`src/rtl/exec_pkg.sv`:
```
// Shared definitions for the execute stage that follows the 16-bit barrel
// shifter: datapath widths, ALU opcode encodings and status-register bit
// positions.
package exec_pkg;

  // Datapath width (matches the shifter output) and register-index width
  // (8-entry register file).
  localparam int W      = 16;
  localparam int RIDX_W = 3;

  // ALU opcodes.
  localparam logic [1:0] ALU_ADD = 2'b00;
  localparam logic [1:0] ALU_SUB = 2'b01;
  localparam logic [1:0] ALU_AND = 2'b10;
  localparam logic [1:0] ALU_MVN = 2'b11;

  // Bit positions inside the {V,N,Z} status register.
  localparam int ST_Z = 0;
  localparam int ST_N = 1;
  localparam int ST_V = 2;

endpackage

```
`src/rtl/alu16.sv`:
```
// Combinational ALU for the execute stage.
// Ports:
//   a   in  W  operand A (already forced to zero on the MOV path)
//   b   in  W  operand B (shifter output)
//   op  in  2  ALU_ADD / ALU_SUB / ALU_AND / ALU_MVN
//   r   out W  result, modulo 2^W (carry-out discarded)
//   v   out 1  signed overflow (ADD/SUB only, 0 otherwise)
//   n   out 1  result sign bit
//   z   out 1  result is zero
module alu16 #(
  parameter int W = exec_pkg::W
) (
  input  logic [W-1:0] a,
  input  logic [W-1:0] b,
  input  logic [1:0]   op,
  output logic [W-1:0] r,
  output logic         v,
  output logic         n,
  output logic         z
);
  import exec_pkg::*;

  // NOTE: every output of an always_comb block gets a default first, so no
  // path through the case statement can leave it unassigned and infer a latch.
  always_comb begin
    r = '0;
    v = 1'b0;
    unique case (op)
      ALU_ADD: begin
        r = a + b;
        // Overflow: same-signed operands produced a result of the other sign.
        v = (a[W-1] == b[W-1]) && (r[W-1] != a[W-1]);
      end
      ALU_SUB: begin
        r = a + ~b + W'(1);
        // Overflow: operands of differing sign and the result flipped sign.
        v = (a[W-1] != b[W-1]) && (r[W-1] != a[W-1]);
      end
      ALU_AND: r = a & b;
      ALU_MVN: r = ~b;
      default: r = '0;
    endcase
  end

  assign n = r[W-1];
  assign z = (r == '0);

endmodule

```
`src/rtl/alu_exec_stage.sv`:
```
// Two-stage execute pipeline downstream of the barrel shifter.
// Stage 1 captures the operands and control of an accepted op; stage 2 holds
// the ALU result, its writeback index, and drives the status register.
// Valid/ready handshake on both sides, one op per cycle at full rate.
// Ports:
//   clk        in   1       rising-edge clock
//   reset      in   1       synchronous, active-high; drops all in-flight ops
//   in_valid   in   1       upstream op valid
//   in_ready   out  1       stage can accept an op this cycle
//   ain        in   W       operand A (register file read)
//   sout       in   W       operand B after the shifter
//   aluop      in   2       00 ADD, 01 SUB, 10 AND, 11 MVN
//   asel       in   1       force operand A to zero (MOV path)
//   loads      in   1       op updates the status register
//   wdst       in   RIDX_W  writeback register index carried with the op
//   out_valid  out  1       result valid
//   out_ready  in   1       downstream accepts the result
//   c          out  W       result
//   cdst       out  RIDX_W  writeback index of the result
//   status     out  3       {V,N,Z}
module alu_exec_stage #(
  parameter int W      = exec_pkg::W,
  parameter int RIDX_W = exec_pkg::RIDX_W
) (
  input  logic              clk,
  input  logic              reset,
  input  logic              in_valid,
  output logic              in_ready,
  input  logic [W-1:0]      ain,
  input  logic [W-1:0]      sout,
  input  logic [1:0]        aluop,
  input  logic              asel,
  input  logic              loads,
  input  logic [RIDX_W-1:0] wdst,
  output logic              out_valid,
  input  logic              out_ready,
  output logic [W-1:0]      c,
  output logic [RIDX_W-1:0] cdst,
  output logic [2:0]        status
);
  import exec_pkg::*;

  // Stage 1 registers.
  logic              s1_valid;
  logic [W-1:0]      s1_a;
  logic [W-1:0]      s1_b;
  logic [1:0]        s1_op;
  logic              s1_asel;
  logic              s1_loads;
  logic [RIDX_W-1:0] s1_wdst;

  // Stage 2 occupancy; its payload lives directly in c/cdst.
  logic              s2_valid;

  logic              accept;
  logic              s2_adv;
  logic              out_xfer;
  logic [W-1:0]      a_eff;
  logic [W-1:0]      alu_r;
  logic              alu_v;
  logic              alu_n;
  logic              alu_z;

  // Stage 1 moves forward when stage 2 is empty or is emptying this cycle.
  assign s2_adv    = s1_valid && (!s2_valid || out_ready);
  // Stage 1 can take a new op when empty or when its op leaves this cycle,
  // which lets a full pipeline accept, advance and emit in the same cycle.
  assign in_ready  = !reset && (!s1_valid || s2_adv);
  assign accept    = in_valid && in_ready;
  assign out_valid = s2_valid;
  assign out_xfer  = s2_valid && out_ready;

  assign a_eff = s1_asel ? '0 : s1_a;

  alu16 #(.W(W)) u_alu (
    .a  (a_eff),
    .b  (s1_b),
    .op (s1_op),
    .r  (alu_r),
    .v  (alu_v),
    .n  (alu_n),
    .z  (alu_z)
  );

  // NOTE: stage-1 payload registers carry no reset; they are only observed
  // when s1_valid is set, so resetting the valid bit alone is sufficient.
  always_ff @(posedge clk) begin
    if (accept) begin
      s1_a     <= ain;
      s1_b     <= sout;
      s1_op    <= aluop;
      s1_asel  <= asel;
      s1_loads <= loads;
      s1_wdst  <= wdst;
    end
  end

  // NOTE: sequential state uses non-blocking assignments so every register
  // samples the pre-edge values of the others, independent of statement order.
  always_ff @(posedge clk) begin
    if (reset) begin
      s1_valid <= 1'b0;
      s2_valid <= 1'b0;
      c        <= '0;
      cdst     <= '0;
      status   <= 3'b000;
    end else begin
      // Stage 1 occupancy: a new accept refills it even if its op advances.
      if (accept) begin
        s1_valid <= 1'b1;
      end else if (s2_adv) begin
        s1_valid <= 1'b0;
      end

      // Stage 2: an advancing op replaces whatever is leaving; otherwise an
      // output transfer empties the stage. Without either, c/cdst hold.
      if (s2_adv) begin
        s2_valid <= 1'b1;
        c        <= alu_r;
        cdst     <= s1_wdst;
        if (s1_loads) begin
          status[ST_V] <= alu_v;
          status[ST_N] <= alu_n;
          status[ST_Z] <= alu_z;
        end
      end else if (out_xfer) begin
        s2_valid <= 1'b0;
      end
    end
  end

endmodule

```
`config.mk`:
```
export PLATFORM = asap7
export DESIGN_NAME = alu_exec_stage
export DESIGN_NICKNAME = d
export VERILOG_FILES = /design/src/rtl/exec_pkg.sv /design/src/rtl/alu16.sv /design/src/rtl/alu_exec_stage.sv
export SDC_FILE = /design/constraint.sdc
export NUM_CORES = 1
export LEC_CHECK = 0
export BUFFER_PORTS_ARGS = -buffer_cell BUFx2_ASAP7_75t_R
export CAP_MARGIN = 20
export CORE_ASPECT_RATIO = 1.4
export CORE_MARGIN = 1.5
export CORE_UTILIZATION = 55
export CORNER = WC
export CTS_CLUSTER_SIZE = 28
export DETAILED_ROUTE_END_ITERATION = 10
export GPL_ROUTABILITY_DRIVEN = 0
export GPL_TIMING_DRIVEN = 1
export HOLD_SLACK_MARGIN = 5.0
export PLACE_DENSITY = 0.77
export REMOVE_ABC_BUFFERS = 1
export SLEW_MARGIN = 25
export SYNTH_ARGS = -nofsm -noshare
export SYNTH_HDL_FRONTEND = slang
export SYNTH_HIERARCHICAL = 1
export SYNTH_MINIMUM_KEEP_SIZE = 0
export SYNTH_SLANG_ARGS = --single-unit
```
`constraint.sdc`:
```
# times in ps, capacitances in fF
create_clock -name clk -period 1040 [get_ports clk]
set_clock_uncertainty 10 [all_clocks]
set_input_delay 208 -clock clk [delete_from_list [all_inputs] [get_ports clk]]
set_output_delay 208 -clock clk [all_outputs]
set_load 1 [all_outputs]
```
### Word-level counts from Yosys, hierarchy flattened

Index checks and enable logic that the tools add are counted.

* register bits after elaboration: 63
* input port bits: 43
* output and inout port bits: 24

* $add $sub $neg: 3
* eq/ne operators: 7
* muxes and demuxes: 7
* bitwise logic cells: 2
* reduce and logical (&&, ||, !) cells: 16

Operators by type and width (number)
* case mux 16 bit (4 select lines): 1
* adder 16 bit: 2
* adder 16 x 1 -> 16 bit, second input constant: 1
* AND 16 bit: 1
* zero test 16 bit: 1
* two-way mux 16 bit: 1
* NOT 16 bit: 1
* logical AND 1 bit: 6
* equality test 2 bit, second input constant: 2
* two-way mux 1 bit: 4
* nonzero test 2 bit: 2
* zero test 1 bit: 3
* inequality test 1 bit: 3
* equality test 2 x 1 -> 1 bit, second input constant: 1
* zero test 2 bit: 1
* logical OR 1 bit: 2
* case mux 1 bit (2 select lines): 1
* AND reduction 2 bit: 1
* equality test 1 bit: 1

### Longest topological paths before layout

Gate-level depths: netlist of the first run.

* depth after elaboration: 7
* gate-level depth with buffers: 17

### By module

Netlist of the first run, hierarchy kept.

Modules (own cells, without submodules)
* alu_exec_stage: times used 1, cells each 323, area each 39.774 µm²
* alu16: times used 1, cells each 375, area each 37.995 µm²

### Worst setup path before layout of the first run

Ideal clock, no wire load.

* path kind: register to register
* from: register s1_asel
* to: register status[0]
* setup time: 27.6 ps
* arrival: 771.3 ps
* setup slack: 231.1 ps
* stages on the path, launching flop included: 17
* clock period less this slack: 808.9 ps
* cell sequence: DFFHQNx1 BUFx2 AND2x2 FAx1 INVx1 AO21x1 AO221x1 AND2x2 AO221x2 AO21x1 NAND3x1 AND4x1 AND4x1 AND5x2 OR4x1 OA211x2 BUFx2

* longest elaborated chain between the ends: 5

RTL lines
* start: declaration: RTL line alu_exec_stage.sv:48 `logic s1_asel;`
* start signal: assignment: RTL line alu_exec_stage.sv:92 `s1_asel <= asel;`
* two-way mux 16 bit *: RTL line alu_exec_stage.sv:73 `assign a_eff = s1_asel ? '0 : s1_a;`
* named net a_eff[1]: RTL line alu_exec_stage.sv:58 `logic [W-1:0] a_eff;`
* adder 16 bit: RTL line alu16.sv:35 `r = a + ~b + W'(1);`
* adder 16 x 1 -> 16 bit: RTL line alu16.sv:35
* case mux 16 bit (4 select lines) *: RTL line alu16.sv:28 `unique case (op)`
* zero test 16 bit *: RTL line alu16.sv:46 `assign z = (r == '0);`
* named net alu_z: RTL line alu_exec_stage.sv:62 `logic alu_z;`
* end signal: indexed assignment: RTL line alu_exec_stage.sv:122 `status[ST_V] <= alu_v;`
* end signal: indexed assignment: RTL line alu_exec_stage.sv:123 `status[ST_N] <= alu_n;`
* end signal: indexed assignment: RTL line alu_exec_stage.sv:124 `status[ST_Z] <= alu_z;`
* end: declaration: RTL line alu_exec_stage.sv:39 `output logic [2:0] status`

The timed path passes the listed nets; every way through them passes the cells marked *.
A chain may end at the register's enable or synchronous reset.

### Worst setup path after layout of the first run

Ends and elaborated chain as after synthesis.

==> flow_metrics.tcl, run 1 <==
set metrics [dict create \
    min_path_type "register to register" \
    fin_util_pct 59.4 \
    critical_path_arrival_ps 933 \
    cpPeakStageDelay_ps 146 \
    yosys_warnings 33 \
    dp_hpwl_um 1200 \
    cts_sinks 63 \
    drv_cap 0 \
    cp_max_fo 17 \
    timing.critical_path.from_type "register" \
    synth_most_common_cell "INVx1" \
    fmax_mhz 1140 \
    nets 756 \
    synth_area_leaders "DFFHQNx1 24%, AND2x2 7.2%, AO21x1 7.0%, AND4x1 6.3%, INVx1 6.0%" \
    drc_errors 0 \
    dr.first_iter.drc_count 165 \
    avgRoutedWirePerCell_um 1.91 \
    power.leakage_uw 0.934 \
    grt.overflow.total 0 \
    insertion_delay_ps 92 \
    slew_headroom_pct 30.4 \
    seqCellArea_um2 18.4 \
    syn2layout_area_growth_pct 5.10 \
    die_w_um 13.0 \
    worstHoldStart "s1_a[9]" \
    clockBufferDepth 2 \
    firstDrtPassIters 4 \
    crit_start "s1_asel" \
    worstPathCellList "AND2x2 -> AND2x2 -> FAx1 -> INVx1 -> AO21x1 -> AO221x1 -> AND2x2 -> AO221x2 -> AO21x1 -> NAND3x1 -> AND4x1 -> AND4x1 -> AND5x2 -> OR4x1 -> OA211x2" \
    yosysTopAreaCellShare_pct 23.6 \
    r2r_start "s1_asel" \
    drive_gt1_share_pct 39.1 \
    fillers 793 \
    ios 67 \
    wl_m2_um 568 \
    grt.total_usage_pct 8.53 \
    path_clk_slew_ps 33 \
    via_count 5894 \
    async_flop_share_pct 0 \
    synth-seq-cells 63 \
    synthesis.area_um2 77.8 \
    final_antenna_net_count 0 \
    min_period_ps 874 \
    status "completed" \
    cts_hold_buf 0 \
    rsz0062_at_grt "false" \
    n_antenna_cell 0 \
    hold_violations 0 \
    route.m4.wl_um 110 \
    dieArea_um2 223 \
    period_share_pct 84.0 \
    viasPerCell 7.21 \
    synth_cell_types 46 \
    die_y_um 17.1 \
    postSynthCellCount 698 \
    crit_required_ps 1099 \
    core_area_um2 138 \
    ir_drop_v 0.00118 \
    power_density_nw_per_um2 2810 \
    tightest_slew_ps 223 \
    worst-setup-path-type "register to register" \
    cts_root_buf "BUFx4" \
    grt_pass1_vias 5529 \
    rows 51 \
    cts_buffers 9 \
    wl_m3_um 812 \
    setup_tns_ps 0 \
    multiInputGateArea_um2 48.7 \
    port_buffers 66 \
    postCtsSetupRepairBufs 0 \
    grt_pass1_wl_um 2500 \
    synth.avg_cell_area_um2 0.111 \
    setup_viol 0 \
    path_common_cell "AND2x2" \
    yosys-top-cells-count "107 x INVx1, 64 x AND2x2, 63 x DFFHQNx1" \
    wl_um 1560 \
    htree_levels 3 \
    seq_area_frac_synth_pct 23.6 \
    yosys.area.top_type "DFFHQNx1" \
    cts_tree "done" \
    initial_core_util_pct 56.5 \
    report.final.slew_viol_count 0 \
    cpMaxStageDelayCell "DFFHQNx1" \
    synthFlopType "DFFHQNx1" \
    grt_max_degree 41 \
    end_kind "register" \
    cts_resized 0 \
]
where the power goes:
group          switching [µW]  total, µW  internal, µW
Combinational            61.2        120          58.4
Clock                    21.4       40.9          19.4
Sequential               2.82       68.6          65.6
Total                    85.5        230           143
critical path, delay by kind of cell (launching register included):
kind	cells	cell delay, ps
compound gates	5	242
fa+ha+maj	1	43
buf+inv	1	38
simple gates	8	371
flops	1	146
state kept, by name (all words and copies together) (netlist names), 2 cells and up:
name / flops
s1_op: 2
s1_b: 16
status: 3
cdst: 3
c: 16
s1_wdst: 3
s1_a: 16
final timing paths:
path | to | slack [ps] | cells after the start
hold / removal | s1_a[9] | 86 | 2
setup reg to reg | status[0] | 166 | 15
setup / recovery | status[0] | 166 | 15
hold reg to reg | s1_a[9] | 86 | 2
through the flow:
| step | cell area (µm²) | std cells | hold WS (ps) | worst slack (ps) | total power, µW |
|---|---|---|---|---|---|
| final | 81.7 | 818 | 86.2 | 166 | 230 |
| after global routing | 81.7 | 818 | 91.1 | 139 | 238 |
| after CTS | 81.7 | 818 | 87.0 | 171 | 230 |
| after detailed placement | 80.1 | 802 | 86.0 | 175 | 190 |
| after global placement | 80.0 | 802 | 85.8 | 183 | 188 |
| after floorplan | 71.8 | 628 | 84.1 | 224 | 174 |
metal layers:
metal	vias to the layer above	track usage [%]	share of wire (%)
M5	2	3.08	4.3
M2	3179	17.6	36
M4	50	1.86	7.1
M3	268	18.6	52
M1	2395	-	-
M7	-	0	0
M6	0	0	0
kinds of logic after synthesis:
group | Yosys count | share of synthesized area, %
fa+ha+maj | 20 | 3.56
buf+inv | 178 | 13.8
xor+xnor | 25 | 5.21
flops | 63 | 23.6
simple gates | 247 | 30.4
compound gates | 165 | 23.4
final cells by class:
type,count,area share (%)
clock buffers,12,1.66
clock inverters,4,0.392
inverters,108,5.82
multi-input cells,457,59.6
flip-flops and latches,63,22.5
well taps,102,3.64
repair buffers,72,6.44
cell usage in the layout, fill, tap and decap left out, types with 17 or more instances in the layout:
| cell | n |
|---|---|
| OR3x1 | 45 |
| AO21x1 | 62 |
| NOR2x1 | 19 |
| MAJx2 | 18 |
| BUFx2 | 71 |
| INVx1 | 106 |
| OA21x2 | 17 |
| DFFHQNx1 | 62 |
| AND4x1 | 48 |
| AND2x2 | 64 |
| AND3x1 | 18 |
| OA211x2 | 32 |
No activity file was read; power rests on OpenSTA's default activity.
==> run 2, diff against run 1 <==
==> constraint.sdc (replaced) <==
# times in ps, capacitances in fF
create_clock -name clk -period 820 [get_ports clk]
set_clock_uncertainty 10 [all_clocks]
set_input_delay 164 -clock clk [delete_from_list [all_inputs] [get_ports clk]]
set_output_delay 164 -clock clk [all_outputs]
set_load 1 [all_outputs]
==> run 2 against run 1 <==
Hold slack better by 0.34 ps. Critical path type unchanged. Global-route usage increased by 0.25 points. Cell area is 1.4% higher. Sequential share of layout area shrank 0.31 points. Non-clock buffer count is 7 higher. Combinational power is 29% higher. Routed wire length is 2.0% higher. Fmax grew 10%. Cell count up 0.86%. Utilization up 0.84 points. Largest cell class unchanged. Sequential cell count did not move.
==> flow_metrics.tcl, run 2 (same netlist as run 1, synthesis figures left out) <==
set metrics [dict create \
    status "completed" \
    crit_required_ps 879 \
    slew_headroom_pct 30.0 \
    drc_errors 0 \
    fin_util_pct 60.3 \
    dr.first_iter.drc_count 177 \
    rsz0062_at_grt "false" \
    postCtsSetupRepairBufs 0 \
    fillers 792 \
    period_share_pct 96.7 \
    multiInputGateArea_um2 48.7 \
    clockBufferDepth 2 \
    setup_tns_ps 0 \
    seqCellArea_um2 18.4 \
    final_antenna_net_count 0 \
    end_kind "register" \
    cts_buffers 9 \
    syn2layout_area_growth_pct 6.58 \
    cts_resized 0 \
    drive_gt1_share_pct 39.7 \
    grt_pass1_wl_um 2580 \
    ir_drop_v 0.00180 \
    reg_top3 "c: 16 flops, s1_a: 16 flops, s1_b: 16 flops" \
    viasPerCell 7.26 \
    nets 763 \
    cp_max_fo 15 \
    place_area_um2 80.7 \
    setup_ws_ps 26.8 \
    fin_cells 825 \
    dp.cells 809 \
    dp_hpwl_um 1240 \
    grt.total_usage_pct 8.78 \
    avgRoutedWirePerCell_um 1.93 \
    cts_root_buf "BUFx4" \
    cts_hold_buf 0 \
    use_m2_pct 17.9 \
    cts_tree "done" \
    report.final.slew_viol_count 0 \
    power.leakage_uw 0.957 \
    fmax_mhz 1260 \
    min_path_type "register to register" \
    hold_violations 0 \
    timing.critical_path.from_type "register" \
    grt_use_m3_pct 19.6 \
    worst-setup-path-type "register to register" \
    tightest_slew_ps 224 \
    dp_slack_ps 38.4 \
    rows 51 \
    die_w_um 13.0 \
    ios 67 \
    initial_core_util_pct 56.5 \
    wl_um 1590 \
    die_y_um 17.1 \
    htree_levels 3 \
    grt-busiest-layer "M3" \
    grt_max_degree 41 \
    insertion_delay_ps 91 \
    via_count 5988 \
    drv_cap 0 \
    core_area_um2 138 \
    n_antenna_cell 0 \
    cts_sinks 63 \
    fin_area_um2 82.9 \
    power_density_nw_per_um2 3680 \
    m4_usage_pct 1.97 \
    firstDrtPassIters 4 \
    critical_path_arrival_ps 852 \
    path_clk_slew_ps 35 \
    setup_viol 0 \
    layout_commonest_cell "INVx1" \
    grt.overflow.total 0 \
    port_buffers 66 \
    final_cell_mix "106 x INVx1, 76 x BUFx2, 64 x AND2x2" \
    dieArea_um2 223 \
    grt_pass1_vias 5649 \
    min_period_ps 793 \
]
-- run 2: changes by cell type in the layout (fill, tap and decap cells not counted), sizes merged --
| cell | before | now |
|---|---|---|
| BUF | 84 | 93 |
| INV | 112 | 110 |
-- run 2: stage by stage --
| stage | total power (µW) | hold slack, ps |
|---|---|---|
| 3_3_place_gp | 240 | 86.1 |
| 3_5_place_dp | 242 | 85.9 |
| 6_report | 305 | 86.5 |
| 2_1_floorplan | 220 | 84.1 |
| 4_1_cts | 305 | 86.8 |
| 5_1_grt | 316 | 89.5 |
-- run 2: final timing paths --
check / from / to / slack [ps] / cells after the start
min reg2reg: s1_a[10] / s1_a[10] / 87 / 2
min: s1_a[10] / s1_a[10] / 87 / 2
max: s1_asel / status[0] / 27 / 14
max reg2reg: s1_asel / status[0] / 27 / 14
-- run 2: final cells by class --
type / count / area share (%)
Sequential cell: 63 / 22.2
Multi-Input combinational cell: 457 / 58.7
Tap cell: 102 / 3.59
Clock inverter: 2 / 0.211
Inverter: 108 / 5.73
Timing Repair Buffer: 79 / 7.14
Clock buffer: 14 / 2.41
-- run 2: worst max-delay path: stages, from the launching register on --
cell	delay, ps
DFFHQNx1	89
BUFx2	65
AND2x2	68
XOR2x1	44
AND3x1	52
AO211x2	45
AO21x1	45
AO21x2	60
AO21x1	45
OR3x1	29
AND3x1	43
AND4x1	49
AND5x2	60
OR4x1	25
OA211x2	38
-- run 2: power by group --
group	internal, µW	switching [µW]
Sequential	83.2	2.92
Clock	37.4	26.8
Combinational	74.9	78.9
Total	196	109
-- run 2: routing by layer --
| metal | part of all wire [%] | vias to the layer above | wire [µm] |
|---|---|---|---|
| M7 | 0 | - | 0 |
| M6 | 0 | 0 | 0 |
| M5 | 4.2 | 0 | 66 |
| M4 | 8.1 | 53 | 129 |
| M3 | 52 | 318 | 829 |
| M2 | 36 | 3210 | 565 |
| M1 | - | 2407 | - |
